$ cat config.mk
export PLATFORM = asap7
export DESIGN_NAME = cnt_bus_arbiter
export DESIGN_NICKNAME = d
export VERILOG_FILES = /design/src/rtl/cnt_bus_arbiter_pkg.sv /design/src/rtl/cnt_bus_arbiter_pick.sv /design/src/rtl/cnt_bus_arbiter.sv
export SDC_FILE = /design/constraint.sdc
export NUM_CORES = 1
export LEC_CHECK = 0
export ABC_CLOCK_PERIOD_IN_PS = 640
export BUFFER_PORTS_ARGS = -buffer_cell BUFx2_ASAP7_75t_R
export CAP_MARGIN = 10
export CORE_UTILIZATION = 53
export CORNER = TC
export DETAILED_ROUTE_END_ITERATION = 8
export GPL_TIMING_DRIVEN = 0
export HOLD_SLACK_MARGIN = 5.0
export PLACE_DENSITY = 0.83
export SLEW_MARGIN = 20
export SYNTH_ARGS = -nofsm -noshare
export SYNTH_HDL_FRONTEND = slang
export SYNTH_SLANG_ARGS = --single-unit
$ cat constraint.sdc
# times in ps, capacitances in fF
create_clock -name CLK -period 640 [get_ports CLK]
set_input_delay 128 -clock CLK [delete_from_list [all_inputs] [get_ports CLK]]
set_output_delay 128 -clock CLK [all_outputs]
set_load 0.5 [all_outputs]
$ cat src/rtl/cnt_bus_arbiter_pkg.sv
// Shared definitions for the controller-BRAM (cnt_bus) arbiter and its requesters.
package cnt_bus_arbiter_pkg;

   localparam int CNT_ARB_NUM_REQ    = 5;
   localparam int CNT_ARB_ADDR_WIDTH = 8;
   localparam int CNT_ARB_DATA_WIDTH = 16;

   localparam int CNT_ARB_MOD      = 0;
   localparam int CNT_ARB_STM      = 1;
   localparam int CNT_ARB_SILENCER = 2;
   localparam int CNT_ARB_SYNC     = 3;
   localparam int CNT_ARB_DEBUG    = 4;

   typedef struct packed {
      logic                          we;
      logic [CNT_ARB_ADDR_WIDTH-1:0] addr;
      logic [CNT_ARB_DATA_WIDTH-1:0] din;
   } cnt_arb_req_t;

   // Next requester index after idx, wrapping at num.
   function automatic int cnt_arb_wrap_inc(input int idx, input int num);
      int nxt;
      nxt = idx + 1;
      if (nxt >= num) begin
         nxt = 0;
      end else begin
         nxt = idx + 1;
      end
      return nxt;
   endfunction

endpackage

$ cat src/rtl/cnt_bus_arbiter_pick.sv
// Round-robin priority pick: first set request at or after ptr, wrapping at N.
module rr_priority_pick #(
   parameter int N  = 5,
   parameter int IW = (N > 1) ? $clog2(N) : 1
) (
   input  logic [N-1:0]  req,
   input  logic [IW-1:0] ptr,
   output logic [N-1:0]  winner,
   output logic [IW-1:0] index,
   output logic          valid
);

   localparam int SW = IW + 1;

   // Walk candidates ptr, ptr+1, ... modulo N and keep the first requester found.
   always_comb begin
      logic [SW-1:0] cand_v;
      winner = '0;
      index  = '0;
      valid  = 1'b0;
      cand_v = '0;
      for (int k = 0; k < N; k++) begin
         cand_v = {1'b0, ptr} + SW'(k);
         if (cand_v >= SW'(N)) begin
            cand_v = cand_v - SW'(N);
         end else begin
            cand_v = {1'b0, ptr} + SW'(k);
         end
         if (!valid && req[cand_v[IW-1:0]]) begin
            winner[cand_v[IW-1:0]] = 1'b1;
            index                  = cand_v[IW-1:0];
            valid                  = 1'b1;
         end else begin
            valid = valid;
         end
      end
   end

endmodule

$ cat src/rtl/cnt_bus_arbiter.sv
// Round-robin arbiter with optional burst lock sharing the controller BRAM port
// between the settings loaders; read data returns to the issuer at fixed latency.
module cnt_bus_arbiter
   import cnt_bus_arbiter_pkg::*;
#(
   parameter int NUM_REQ    = CNT_ARB_NUM_REQ,
   parameter int ADDR_WIDTH = CNT_ARB_ADDR_WIDTH,
   parameter int DATA_WIDTH = CNT_ARB_DATA_WIDTH,
   parameter int RD_LATENCY = 2,
   parameter int MAX_BURST  = 16
) (
   input  logic                          CLK,
   input  logic                          RST,
   input  logic [NUM_REQ-1:0]            REQ,
   input  logic [NUM_REQ-1:0]            LOCK,
   input  logic [NUM_REQ-1:0]            WE,
   input  logic [NUM_REQ*ADDR_WIDTH-1:0] ADDR,
   input  logic [NUM_REQ*DATA_WIDTH-1:0] DIN,
   output logic [NUM_REQ-1:0]            GNT,
   output logic [NUM_REQ-1:0]            RVALID,
   output logic [DATA_WIDTH-1:0]         RDATA,
   output logic                          BRAM_EN,
   output logic                          BRAM_WE,
   output logic [ADDR_WIDTH-1:0]         BRAM_ADDR,
   output logic [DATA_WIDTH-1:0]         BRAM_DIN,
   input  logic [DATA_WIDTH-1:0]         BRAM_DOUT
);

   localparam int PTR_W   = (NUM_REQ > 1) ? $clog2(NUM_REQ) : 1;
   localparam int BURST_W = $clog2(MAX_BURST + 1);

   logic [PTR_W-1:0]      ptr_r;
   logic [PTR_W-1:0]      owner_r;
   logic                  owner_valid_r;
   logic [BURST_W-1:0]    burst_r;

   logic                  hold_s;
   logic [PTR_W-1:0]      pick_ptr_s;
   logic [NUM_REQ-1:0]    pick_winner_s;
   logic [PTR_W-1:0]      pick_index_s;
   logic                  pick_valid_s;
   logic [NUM_REQ-1:0]    gnt_s;
   logic [PTR_W-1:0]      gnt_idx_s;
   logic                  gnt_any_s;
   logic [BURST_W-1:0]    next_burst_s;
   cnt_arb_req_t          beat_s;

   logic                  bram_en_r;
   logic                  bram_we_r;
   logic [ADDR_WIDTH-1:0] bram_addr_r;
   logic [DATA_WIDTH-1:0] bram_din_r;

   logic [RD_LATENCY:0]   rd_pipe_r;
   logic [PTR_W-1:0]      id_pipe_r [RD_LATENCY+1];
   logic [NUM_REQ-1:0]    rvalid_oh_s;
   logic [NUM_REQ-1:0]    rvalid_r;
   logic [DATA_WIDTH-1:0] rdata_r;

   // Lock owner keeps the port while it still requests with LOCK and has budget left.
   always_comb begin
      hold_s = 1'b0;
      if (owner_valid_r && REQ[owner_r] && LOCK[owner_r] &&
          (burst_r < BURST_W'(MAX_BURST))) begin
         hold_s = 1'b1;
      end else begin
         hold_s = 1'b0;
      end
   end

   // While an owner is recorded, fair scanning restarts just after it.
   always_comb begin
      pick_ptr_s = ptr_r;
      if (owner_valid_r) begin
         pick_ptr_s = PTR_W'(cnt_arb_wrap_inc(int'(owner_r), NUM_REQ));
      end else begin
         pick_ptr_s = ptr_r;
      end
   end

   rr_priority_pick #(
      .N  (NUM_REQ),
      .IW (PTR_W)
   ) u_pick (
      .req    (REQ),
      .ptr    (pick_ptr_s),
      .winner (pick_winner_s),
      .index  (pick_index_s),
      .valid  (pick_valid_s)
   );

   // Beat accept: lock hold beats round-robin; nothing granted while in reset.
   always_comb begin
      gnt_s     = '0;
      gnt_idx_s = '0;
      gnt_any_s = 1'b0;
      if (RST) begin
         gnt_any_s = 1'b0;
      end else if (hold_s) begin
         gnt_s[owner_r] = 1'b1;
         gnt_idx_s      = owner_r;
         gnt_any_s      = 1'b1;
      end else begin
         gnt_s     = pick_winner_s;
         gnt_idx_s = pick_index_s;
         gnt_any_s = pick_valid_s;
      end
   end

   assign GNT = gnt_s;

   // Selected requester's beat and the burst count it would reach.
   always_comb begin
      beat_s.we   = WE[gnt_idx_s];
      beat_s.addr = ADDR[int'(gnt_idx_s)*ADDR_WIDTH +: ADDR_WIDTH];
      beat_s.din  = DIN[int'(gnt_idx_s)*DATA_WIDTH +: DATA_WIDTH];
      if (owner_valid_r && (owner_r == gnt_idx_s)) begin
         next_burst_s = burst_r + 1'b1;
      end else begin
         next_burst_s = BURST_W'(1);
      end
   end

   // Pointer, lock owner and burst count bookkeeping.
   always_ff @(posedge CLK or posedge RST) begin
      if (RST) begin
         ptr_r         <= '0;
         owner_r       <= '0;
         owner_valid_r <= 1'b0;
         burst_r       <= '0;
      end else if (gnt_any_s) begin
         if (LOCK[gnt_idx_s] && (next_burst_s != BURST_W'(MAX_BURST))) begin
            owner_valid_r <= 1'b1;
            owner_r       <= gnt_idx_s;
            burst_r       <= next_burst_s;
         end else begin
            // Unlocked beat or exhausted burst: release and rotate past this requester.
            owner_valid_r <= 1'b0;
            burst_r       <= '0;
            ptr_r         <= PTR_W'(cnt_arb_wrap_inc(int'(gnt_idx_s), NUM_REQ));
         end
      end else if (owner_valid_r && !hold_s) begin
         owner_valid_r <= 1'b0;
         burst_r       <= '0;
         ptr_r         <= PTR_W'(cnt_arb_wrap_inc(int'(owner_r), NUM_REQ));
      end else begin
         burst_r <= burst_r;
      end
   end

   // Issue register: the accepted beat drives the BRAM port one cycle later.
   always_ff @(posedge CLK or posedge RST) begin
      if (RST) begin
         bram_en_r   <= 1'b0;
         bram_we_r   <= 1'b0;
         bram_addr_r <= '0;
         bram_din_r  <= '0;
      end else if (gnt_any_s) begin
         bram_en_r   <= 1'b1;
         bram_we_r   <= beat_s.we;
         bram_addr_r <= beat_s.addr;
         bram_din_r  <= beat_s.din;
      end else begin
         bram_en_r   <= 1'b0;
         bram_we_r   <= 1'b0;
      end
   end

   assign BRAM_EN   = bram_en_r;
   assign BRAM_WE   = bram_we_r;
   assign BRAM_ADDR = bram_addr_r;
   assign BRAM_DIN  = bram_din_r;

   // Return tracker: read flag and issuer ID travel alongside the BRAM access.
   always_ff @(posedge CLK or posedge RST) begin
      if (RST) begin
         rd_pipe_r <= '0;
         for (int k = 0; k <= RD_LATENCY; k++) begin
            id_pipe_r[k] <= '0;
         end
      end else begin
         rd_pipe_r    <= {rd_pipe_r[RD_LATENCY-1:0], gnt_any_s & ~beat_s.we};
         id_pipe_r[0] <= gnt_idx_s;
         for (int k = 1; k <= RD_LATENCY; k++) begin
            id_pipe_r[k] <= id_pipe_r[k-1];
         end
      end
   end

   // One-hot of the requester whose read data is on BRAM_DOUT now.
   always_comb begin
      rvalid_oh_s = '0;
      if (rd_pipe_r[RD_LATENCY]) begin
         rvalid_oh_s[id_pipe_r[RD_LATENCY]] = 1'b1;
      end else begin
         rvalid_oh_s = '0;
      end
   end

   // Registered read return; RDATA keeps its last value between returns.
   always_ff @(posedge CLK or posedge RST) begin
      if (RST) begin
         rvalid_r <= '0;
         rdata_r  <= '0;
      end else if (rd_pipe_r[RD_LATENCY]) begin
         rvalid_r <= rvalid_oh_s;
         rdata_r  <= BRAM_DOUT;
      end else begin
         rvalid_r <= '0;
      end
   end

   assign RVALID = rvalid_r;
   assign RDATA  = rdata_r;

endmodule

==> flow_metrics.env, run 1 <==
export IMPL_grt_max_degree=38
export IMPL_netlist_instances=668
export IMPL_fp_dieH_um=14.4
export IMPL_final_core_util=0.728
export IMPL_track_usage=0.128
export IMPL_path_common_cell="BUFx6f"
export IMPL_die_width_um=14.4
export IMPL_slew_viol_final=0
export IMPL_vias_per_cell=7.12
export IMPL_tightest_slew_ps=84.2
export IMPL_core_area_um2=150
export IMPL_insertedDiodeCount=0
export IMPL_synth_async_reset_ratio=1.00
export IMPL_r2r_setup_slack_ps=22
export IMPL_layout_nets=1147
export IMPL_status="finished with violations"
export IMPL_finalWorstSetupSlack_ps=-5.52
export IMPL_worstPathCellList="INVx1, AO211x2, BUFx3, NAND2x1, AO21x1, OA211x2, OA31x2, OR5x1, AO31x2, BUFx6f, BUFx12f, AND2x4, BUFx6f"
export IMPL_cap_violations=0
export IMPL_critPathTopFamily="compound AO/OA/AOI/OAI gates"
export IMPL_ant_nets=0
export IMPL_final_common_cell="BUFx2"
export IMPL_start_util=0.543
export IMPL_yosysTopAreaCell="DFFASRHQNx1"
export IMPL_overflow=0
export IMPL_final_cell_mix="BUFx2 (223), AO21x1 (129), INVx1 (78)"
export IMPL_end_kind="output port"
export IMPL_worstPathRequired_ps=512
export IMPL_numPortBuffers=204
export IMPL_syn_cell_area_um2=81.2
export IMPL_hold_path_class="reg -> reg"
export IMPL_routed_wirelength_um=2260
export IMPL_crit_type="reg -> out"
export IMPL_clockRootBuffer="BUFx4"
export IMPL_syn_to_final_growth_pct=34.1
export IMPL_clock_sinks=71
export IMPL_final_hold_violation_count=0
export IMPL_dpl_cell_area_um2=102
export IMPL_initialDrtViolationCount=167
export IMPL_rsz0062_at_grt="yes"
export IMPL_vias=7749
export IMPL_critPathMaxStageDelay_ps=76
export IMPL_wl_per_cell_um=2.07
export IMPL_cts_made_buffers=9
export IMPL_dieArea_um2=207
export IMPL_max_slew_margin=0.737
export IMPL_cp_arrival_ps=518
export IMPL_timing_final_crit_share=1.01
export IMPL_drt_first_pass_iters=4
export IMPL_synth_top_area_frac=0.331
export IMPL_clk_pin_slew_worst_paths_ps=25
export IMPL_cts_tree="done"
export IMPL_avgSynthCellArea_um2=0.122
export IMPL_hpwl_um=1740
export IMPL_setup_worst_path_start_class="flop"
export IMPL_clock_skew_ps=4.45
export IMPL_first_global_vias=6982
export IMPL_slowest_stage="DFFASRHQNx1"
export IMPL_place_ws_ps=-11.7
export IMPL_clockBufferDepth=2
export IMPL_drc=0
export IMPL_clk_latency_ps=63
export IMPL_fin_crit_ps=646
export IMPL_finalInstanceArea_um2=109
export IMPL_cp_max_fo=9
export IMPL_htreeDepth=3
export IMPL_cp_num_buf_inv=5
export IMPL_setup_violations_final=2
export IMPL_violations="negative setup slack"
export IMPL_place_congestion=0.569
export IMPL_yosysWarnings=1
export IMPL_synth_cell_type_count=47
export IMPL_hold_ws_ps=43.5
export IMPL_fmax_ghz=1.55
export IMPL_ys_ff_latch=71
export IMPL_grt_pass1_wl_um=3440
export IMPL_yosysSeqAreaShare=0.331
export IMPL_top_level_ports=205
export IMPL_ys_top_cells_by_area="DFFASRHQNx1 (33%), AO21x1 (14%), AND2x2 (7.2%)"
export IMPL_ys_flop_type="DFFASRHQNx1"
export IMPL_drive_above_1_share=0.475
export IMPL_core_rowCount=45
-- synthesized netlist by cell type, types with 2 or more instances --
cell type    instances
AND2x2              67
AND3x1              21
AND4x1              11
AND5x1               5
AO211x2              2
AO21x1             129
AO221x1              5
AO222x2              3
AO22x1               2
AO32x1               9
AOI211x1             6
AOI21x1              3
AOI221x1             2
AOI22x1              5
BUFx2               25
BUFx3               15
BUFx4f               2
DFFASRHQNx1         71
INVx1               79
INVx2                3
INVx3                2
NAND2x1             21
NAND2x2              2
NAND3x1              2
NOR2x1              32
OA211x2             32
OA21x2               8
OA22x2               3
OA31x2               2
OAI21x1              5
OAI22x1              2
OR2x2               28
OR3x1               36
OR4x1               13
XNOR2x1              2
XOR2x2               2
-- sequential cells by signal (all words and copies together) (netlist names), 3 cells and up --
register and cells:
ptr_r 3, BRAM_DIN 16, RDATA 16, burst_r 5, id_pipe_r 9, BRAM_ADDR 8, owner_r 3, RVALID 5
rd_pipe_r 3
-- final cells by class --
type | count | area [um^2]
Inverter | 84 | 3.83
Clock buffer | 10 | 1.09
Fill cell | 833 | 40.7
Timing Repair Buffer | 248 | 19.5
Tie cell | 71 | 3.11
Buffer | 40 | 3.79
Sequential cell | 71 | 26.9
Tap cell | 90 | 2.62
Multi-Input combinational cell | 469 | 47.6
Clock inverter | 5 | 0.408
-- routing by layer --
| layer | routed length [um] | track usage | up-vias |
|---|---|---|---|
| M7 | 0 | 0 | - |
| M6 | 0 | 0 | 2 |
| M5 | 156 | 0.0580 | 2 |
| M4 | 358 | 0.0534 | 138 |
| M3 | 1020 | 0.237 | 752 |
| M2 | 726 | 0.282 | 3948 |
| M1 | - | - | 2907 |
-- kinds of logic after synthesis --
logic type                count (synthesis)  share of synthesized area
xor gates and xnor gates                  5                     0.0102
other                                     1                   0.000539
and+or+nand+nor                         242                      0.275
DFF                                      71                      0.331
buffers and inverters                   127                     0.0898
AOI/OAI and AO/OA                       222                      0.293
-- stage by stage --
step                      TNS (ps)  std cells
after floorplan                  0        738
after global placement       -1222       1032
after detailed placement     -11.7       1034
after CTS                    -11.5       1075
after global routing         -24.6       1088
final                        -8.70       1088
-- final timing paths --
kind                                    from           end  depth (start not counted)
worst max-delay path              owner_r[0]        GNT[1]                         13
worst min-delay path            id_pipe_r[8]  id_pipe_r[5]                          1
worst max register to register    owner_r[0]    burst_r[4]                         17
worst min register to register  id_pipe_r[8]  id_pipe_r[5]                          1
max in group asynchronous                RST     RVALID[3]                          4
min in group asynchronous                RST  BRAM_ADDR[3]                          2
-- timing repair --
action                     in CTS  in global routing
setup buffers                  28                 14
setup endpoints to repair       5                  5
gates cloned                    0                  0
pin swaps                      12                 15
hold buffers                    0                  0
resized for setup              19                 17
Power of run 1 is left out: the tool's default activity adds up to more than one toggle a clock period on the data nets, which glitch-free logic cannot reach.
==> run 2: changes to the inputs <==
Settings changed: SKIP_CTS_REPAIR_TIMING set to 1.
==> flow_metrics.env, run 2 (same netlist as run 1, synthesis figures left out) <==
export IMPL_wl_m4_um=346
export IMPL_slowest_stage="DFFASRHQNx1"
export IMPL_status="finished with violations"
export IMPL_insertedDiodeCount=0
export IMPL_violations="negative setup slack"
export IMPL_clock_sinks=71
export IMPL_clk_pin_slew_worst_paths_ps=25
export IMPL_grt_max_degree=38
export IMPL_timing_final_crit_share=1.04
export IMPL_worstPathRequired_ps=512
export IMPL_final_hold_violation_count=0
export IMPL_top_level_ports=205
export IMPL_initialDrtViolationCount=204
export IMPL_clockRootBuffer="BUFx4"
export IMPL_finalInstanceArea_um2=109
export IMPL_wl_per_cell_um=2.04
export IMPL_fp_dieH_um=14.4
export IMPL_tightest_slew_ps=85.3
export IMPL_drive_above_1_share=0.473
export IMPL_dpl_cell_area_um2=102
export IMPL_numPortBuffers=204
export IMPL_drt_m2_wl_um=726
export IMPL_fin_crit_ps=665
export IMPL_end_kind="output port"
export IMPL_cp_num_buf_inv=6
export IMPL_first_global_vias=6817
export IMPL_max_slew_margin=0.733
export IMPL_hpwl_um=1740
export IMPL_core_rowCount=45
export IMPL_start_util=0.543
export IMPL_slew_viol_final=0
export IMPL_setup_violations_final=4
export IMPL_rsz0062_at_grt="yes"
export IMPL_final_common_cell="BUFx2"
export IMPL_cp_arrival_ps=537
export IMPL_grt_pass1_wl_um=3340
export IMPL_overflow=0
export IMPL_critPathMaxStageDelay_ps=84
export IMPL_place_congestion=0.569
export IMPL_cap_violations=0
export IMPL_worstPathCellList="INVx3, BUFx6f, AND3x4, OA211x2, AO222x2, AOI211x1, BUFx3, AND4x1, AO221x1, OAI21x1, INVx3, BUFx6f, NOR2x2, BUFx3"
export IMPL_ant_nets=0
export IMPL_critPathTopFamily="compound AO/OA/AOI/OAI gates"
export IMPL_hold_path_class="reg -> reg"
export IMPL_crit_type="reg -> out"
export IMPL_routed_wirelength_um=2230
export IMPL_wl_m3_um=1000
export IMPL_cp_max_fo=8
export IMPL_drt_first_pass_iters=4
export IMPL_cts_made_buffers=9
export IMPL_vias=7692
export IMPL_clk_latency_ps=64
export IMPL_setup_worst_path_start_class="flop"
export IMPL_core_area_um2=150
export IMPL_dieArea_um2=207
export IMPL_cts_tree="done"
export IMPL_vias_per_cell=7.05
export IMPL_syn_to_final_growth_pct=34.1
export IMPL_drc=0
export IMPL_finalWorstSetupSlack_ps=-25.4
export IMPL_final_cell_mix="BUFx2 (222), AO21x1 (128), INVx1 (78)"
export IMPL_clockBufferDepth=2
export IMPL_layout_nets=1150
export IMPL_fmax_ghz=1.50
export IMPL_track_usage=0.124
export IMPL_die_width_um=14.4
export IMPL_clock_skew_ps=4.88
export IMPL_htreeDepth=3
==> run 2: layout make-up <==
cell class                      instances  area [um^2]
Buffer                                 40         3.75
Clock buffer                           10         1.09
Clock inverter                          5        0.408
Fill cell                             837         40.7
Inverter                               84         3.85
Multi-Input combinational cell        469         47.4
Sequential cell                        71         26.9
Tap cell                               90         2.62
Tie cell                               71         3.11
Timing Repair Buffer                  251         19.7
==> run 2: final timing paths <==
path	slack, ps	start	endpoint	depth (start not counted)
worst min-delay path	43	id_pipe_r[8]	id_pipe_r[5]	1
worst max register to register	33	owner_valid_r	owner_r[1]	17
max in group asynchronous	463	RST	BRAM_DIN[1]	4
worst min register to register	43	id_pipe_r[8]	id_pipe_r[5]	1
worst max-delay path	-25	owner_valid_r	GNT[2]	14
min in group asynchronous	77	RST	BRAM_ADDR[3]	2
==> run 2: through the flow <==
stage	util	std cells	hold WS [ps]	setup WS (ps)	setup TNS [ps]
2_1_floorplan	-	738	46.6	33.8	0
3_3_place_gp	0.680	1032	46.6	-60.0	-1222
3_5_place_dp	0.685	1034	46.9	-11.7	-11.7
4_1_cts	0.695	1049	43.4	-85.6	-255
5_1_grt	0.728	1091	45.0	-39.9	-121
6_report	0.728	1091	43.5	-25.4	-64.8
==> run 2: routing by layer <==
layer  GRT usage  share of wire  vias to the layer above
M7             0              0                        -
M6             0              0                        2
M5        0.0567          0.067                        2
M4        0.0483           0.16                      141
M3         0.228           0.45                      742
M2         0.278           0.33                     3893
M1             -              -                     2912
Power of run 2 is left out for the same reason.
==> run 3: changes to the inputs <==
Settings changed: GPL_TIMING_DRIVEN 0 to unset, REMOVE_ABC_BUFFERS set to 1, SYNTH_HIERARCHICAL set to 1, SYNTH_MINIMUM_KEEP_SIZE set to 0.
==> flow_metrics.env, run 3 <==
export IMPL_status="finished with violations"
export IMPL_violations="negative setup slack"
export IMPL_clockBufferDepth=2
export IMPL_drt_first_pass_iters=4
export IMPL_end_kind="output port"
export IMPL_yosysMostFrequentCell="INVx1"
export IMPL_cts_tree="done"
export IMPL_netlist_instances=660
export IMPL_initialDrtViolationCount=250
export IMPL_setup_violations_final=43
export IMPL_clock_skew_ps=6.21
export IMPL_finalWorstSetupSlack_ps=-47.7
export IMPL_start_util=0.538
export IMPL_slew_viol_final=0
export IMPL_syn_cell_area_um2=83.4
export IMPL_cp_arrival_ps=560
export IMPL_htreeDepth=3
export IMPL_first_global_vias=7237
export IMPL_timing_final_crit_share=1.07
export IMPL_final_hold_violation_count=0
export IMPL_vias_per_cell=7.42
export IMPL_top_level_ports=205
export IMPL_clk_pin_slew_worst_paths_ps=31
export IMPL_ant_nets=0
export IMPL_final_cell_mix="BUFx2 (199), BUFx3 (82), INVx1 (80)"
export IMPL_cap_violations=0
export IMPL_synth_cell_type_count=45
export IMPL_grt_util_m3=0.271
export IMPL_rsz0062_at_grt="yes"
export IMPL_grt_max_degree=64
export IMPL_cp_max_fo=7
export IMPL_use_m2=0.293
export IMPL_worstPathRequired_ps=512
export IMPL_ys_flop_type="DFFASRHQNx1"
export IMPL_synth_top_area_frac=0.323
export IMPL_busiest_layer="M2"
export IMPL_syn_to_final_growth_pct=34.2
export IMPL_layout_nets=1145
export IMPL_place_congestion=0.613
export IMPL_hold_path_class="reg -> reg"
export IMPL_dp_cells=1067
export IMPL_fp_dieH_um=14.5
export IMPL_crit_type="reg -> out"
export IMPL_vias=8076
export IMPL_ys_ff_latch=71
export IMPL_core_area_um2=155
export IMPL_synth_async_reset_ratio=1.00
export IMPL_ys_top_cells_by_area="DFFASRHQNx1 (32%), OA211x2 (8.0%), AO21x1 (7.0%)"
export IMPL_drive_above_1_share=0.505
export IMPL_yosysWarnings=33
export IMPL_clock_sinks=71
export IMPL_die_width_um=14.5
export IMPL_yosys_top_cells_count="INVx1 (81), DFFASRHQNx1 (71), AO21x1 (67)"
export IMPL_wl_per_cell_um=2.20
export IMPL_clk_latency_ps=66
export IMPL_tightest_slew_ps=227
export IMPL_hpwl_um=1870
export IMPL_core_rowCount=46
export IMPL_drc=0
export IMPL_yosysTopAreaCell="DFFASRHQNx1"
export IMPL_clockRootBuffer="BUFx4"
export IMPL_fin_crit_ps=688
export IMPL_setup_worst_path_start_class="flop"
export IMPL_overflow=0
export IMPL_use_m4=0.0364
export IMPL_routed_wirelength_um=2400
export IMPL_yosysSeqAreaShare=0.323
export IMPL_cts_made_buffers=9
export IMPL_track_usage=0.133
export IMPL_numPortBuffers=204
export IMPL_fmax_ghz=1.45
export IMPL_stdcell_count=1089
export IMPL_insertedDiodeCount=0
export IMPL_final_common_cell="BUFx2"
export IMPL_dieArea_um2=212
export IMPL_grt_pass1_wl_um=3590
export IMPL_max_slew_margin=0.290
export IMPL_avgSynthCellArea_um2=0.126
==> run 3: changes by cell type in the layout (fill, tap and decap cells not counted), moves of 23 or more <==
cell / change
OA211x2: +25
AO21x1: -62
AND2x2: -25
OR3x1: +25
BUFx2: -23
NOR2x1: -23
AO22x1: +23
BUFx3: +27
==> run 3: final timing paths <==
| path | cells after the start | endpoint | slack (ps) | from |
|---|---|---|---|---|
| max reg2reg | 21 | owner_r[2] | -46 | owner_r[1] |
| min | 1 | rd_pipe_r[2] | 45 | rd_pipe_r[1] |
| max in group asynchronous | 3 | BRAM_DIN[8] | 421 | RST |
| max | 16 | GNT[1] | -48 | owner_r[1] |
| min reg2reg | 1 | rd_pipe_r[2] | 45 | rd_pipe_r[1] |
| min in group asynchronous | 2 | owner_r[1] | 74 | RST |
==> run 3: cell families (layout without fill, tap and decap cells) <==
group | Yosys count | in the layout | synth area share
flip-flops | 71 | 71 | 0.323
AND/OR/NAND/NOR | 220 | 220 | 0.243
AO/OA/AOI/OAI | 224 | 225 | 0.319
adder cells (fa/ha/maj) | 1 | 1 | 0.00157
buffers and inverters | 138 | 404 | 0.103
other | 1 | 71 | 0.000524
XOR/XNOR | 5 | 5 | 0.00961
==> run 3: per-layer routing <==
metal | wire length [um] | share of wire
M2 | 745 | 0.31
M3 | 1150 | 0.48
M4 | 363 | 0.15
M5 | 137 | 0.057
M6 | 0 | 0
M7 | 0 | 0
==> run 3: layout make-up <==
type                       instances  area, um^2
timing repair buffer             301        24.6
clock buffer                       9       0.919
tap                               92        2.68
tie                               71        3.11
inverter                          87        3.94
sequential                        71        26.9
multi-input combinational        451        48.4
fill                             824        43.0
clock inverter                     7        1.46
==> run 3: stage by stage <==
step                hold slack (ps)  setup TNS [ps]  instance area, um^2  utilization  setup WS, ps
global placement               47.1            -838                  108        0.698         -27.6
global route                   46.9           -2416                  112        0.723         -61.5
finish                         44.6           -1768                  112        0.723         -47.7
floorplan                      46.6          -12391                 81.8            -          -343
detailed placement             47.2           -1169                  108        0.698         -39.8
CTS                            44.7           -1587                  111        0.713         -51.5
==> run 3: worst max-delay path: stages, from the launching register on <==
cell         delay (ps)
DFFASRHQNx1          73
INVx1                23
AND3x1               33
NAND2x1              13
OAI21x1              20
INVx2                30
OR3x1                33
AO32x1               35
AO32x1               44
AND2x2               30
BUFx3                20
OA21x2               17
AO221x1              33
AO221x1              33
NAND2x1              13
AOI21x1              13
BUFx3                24
Power of run 3 is left out for the same reason.
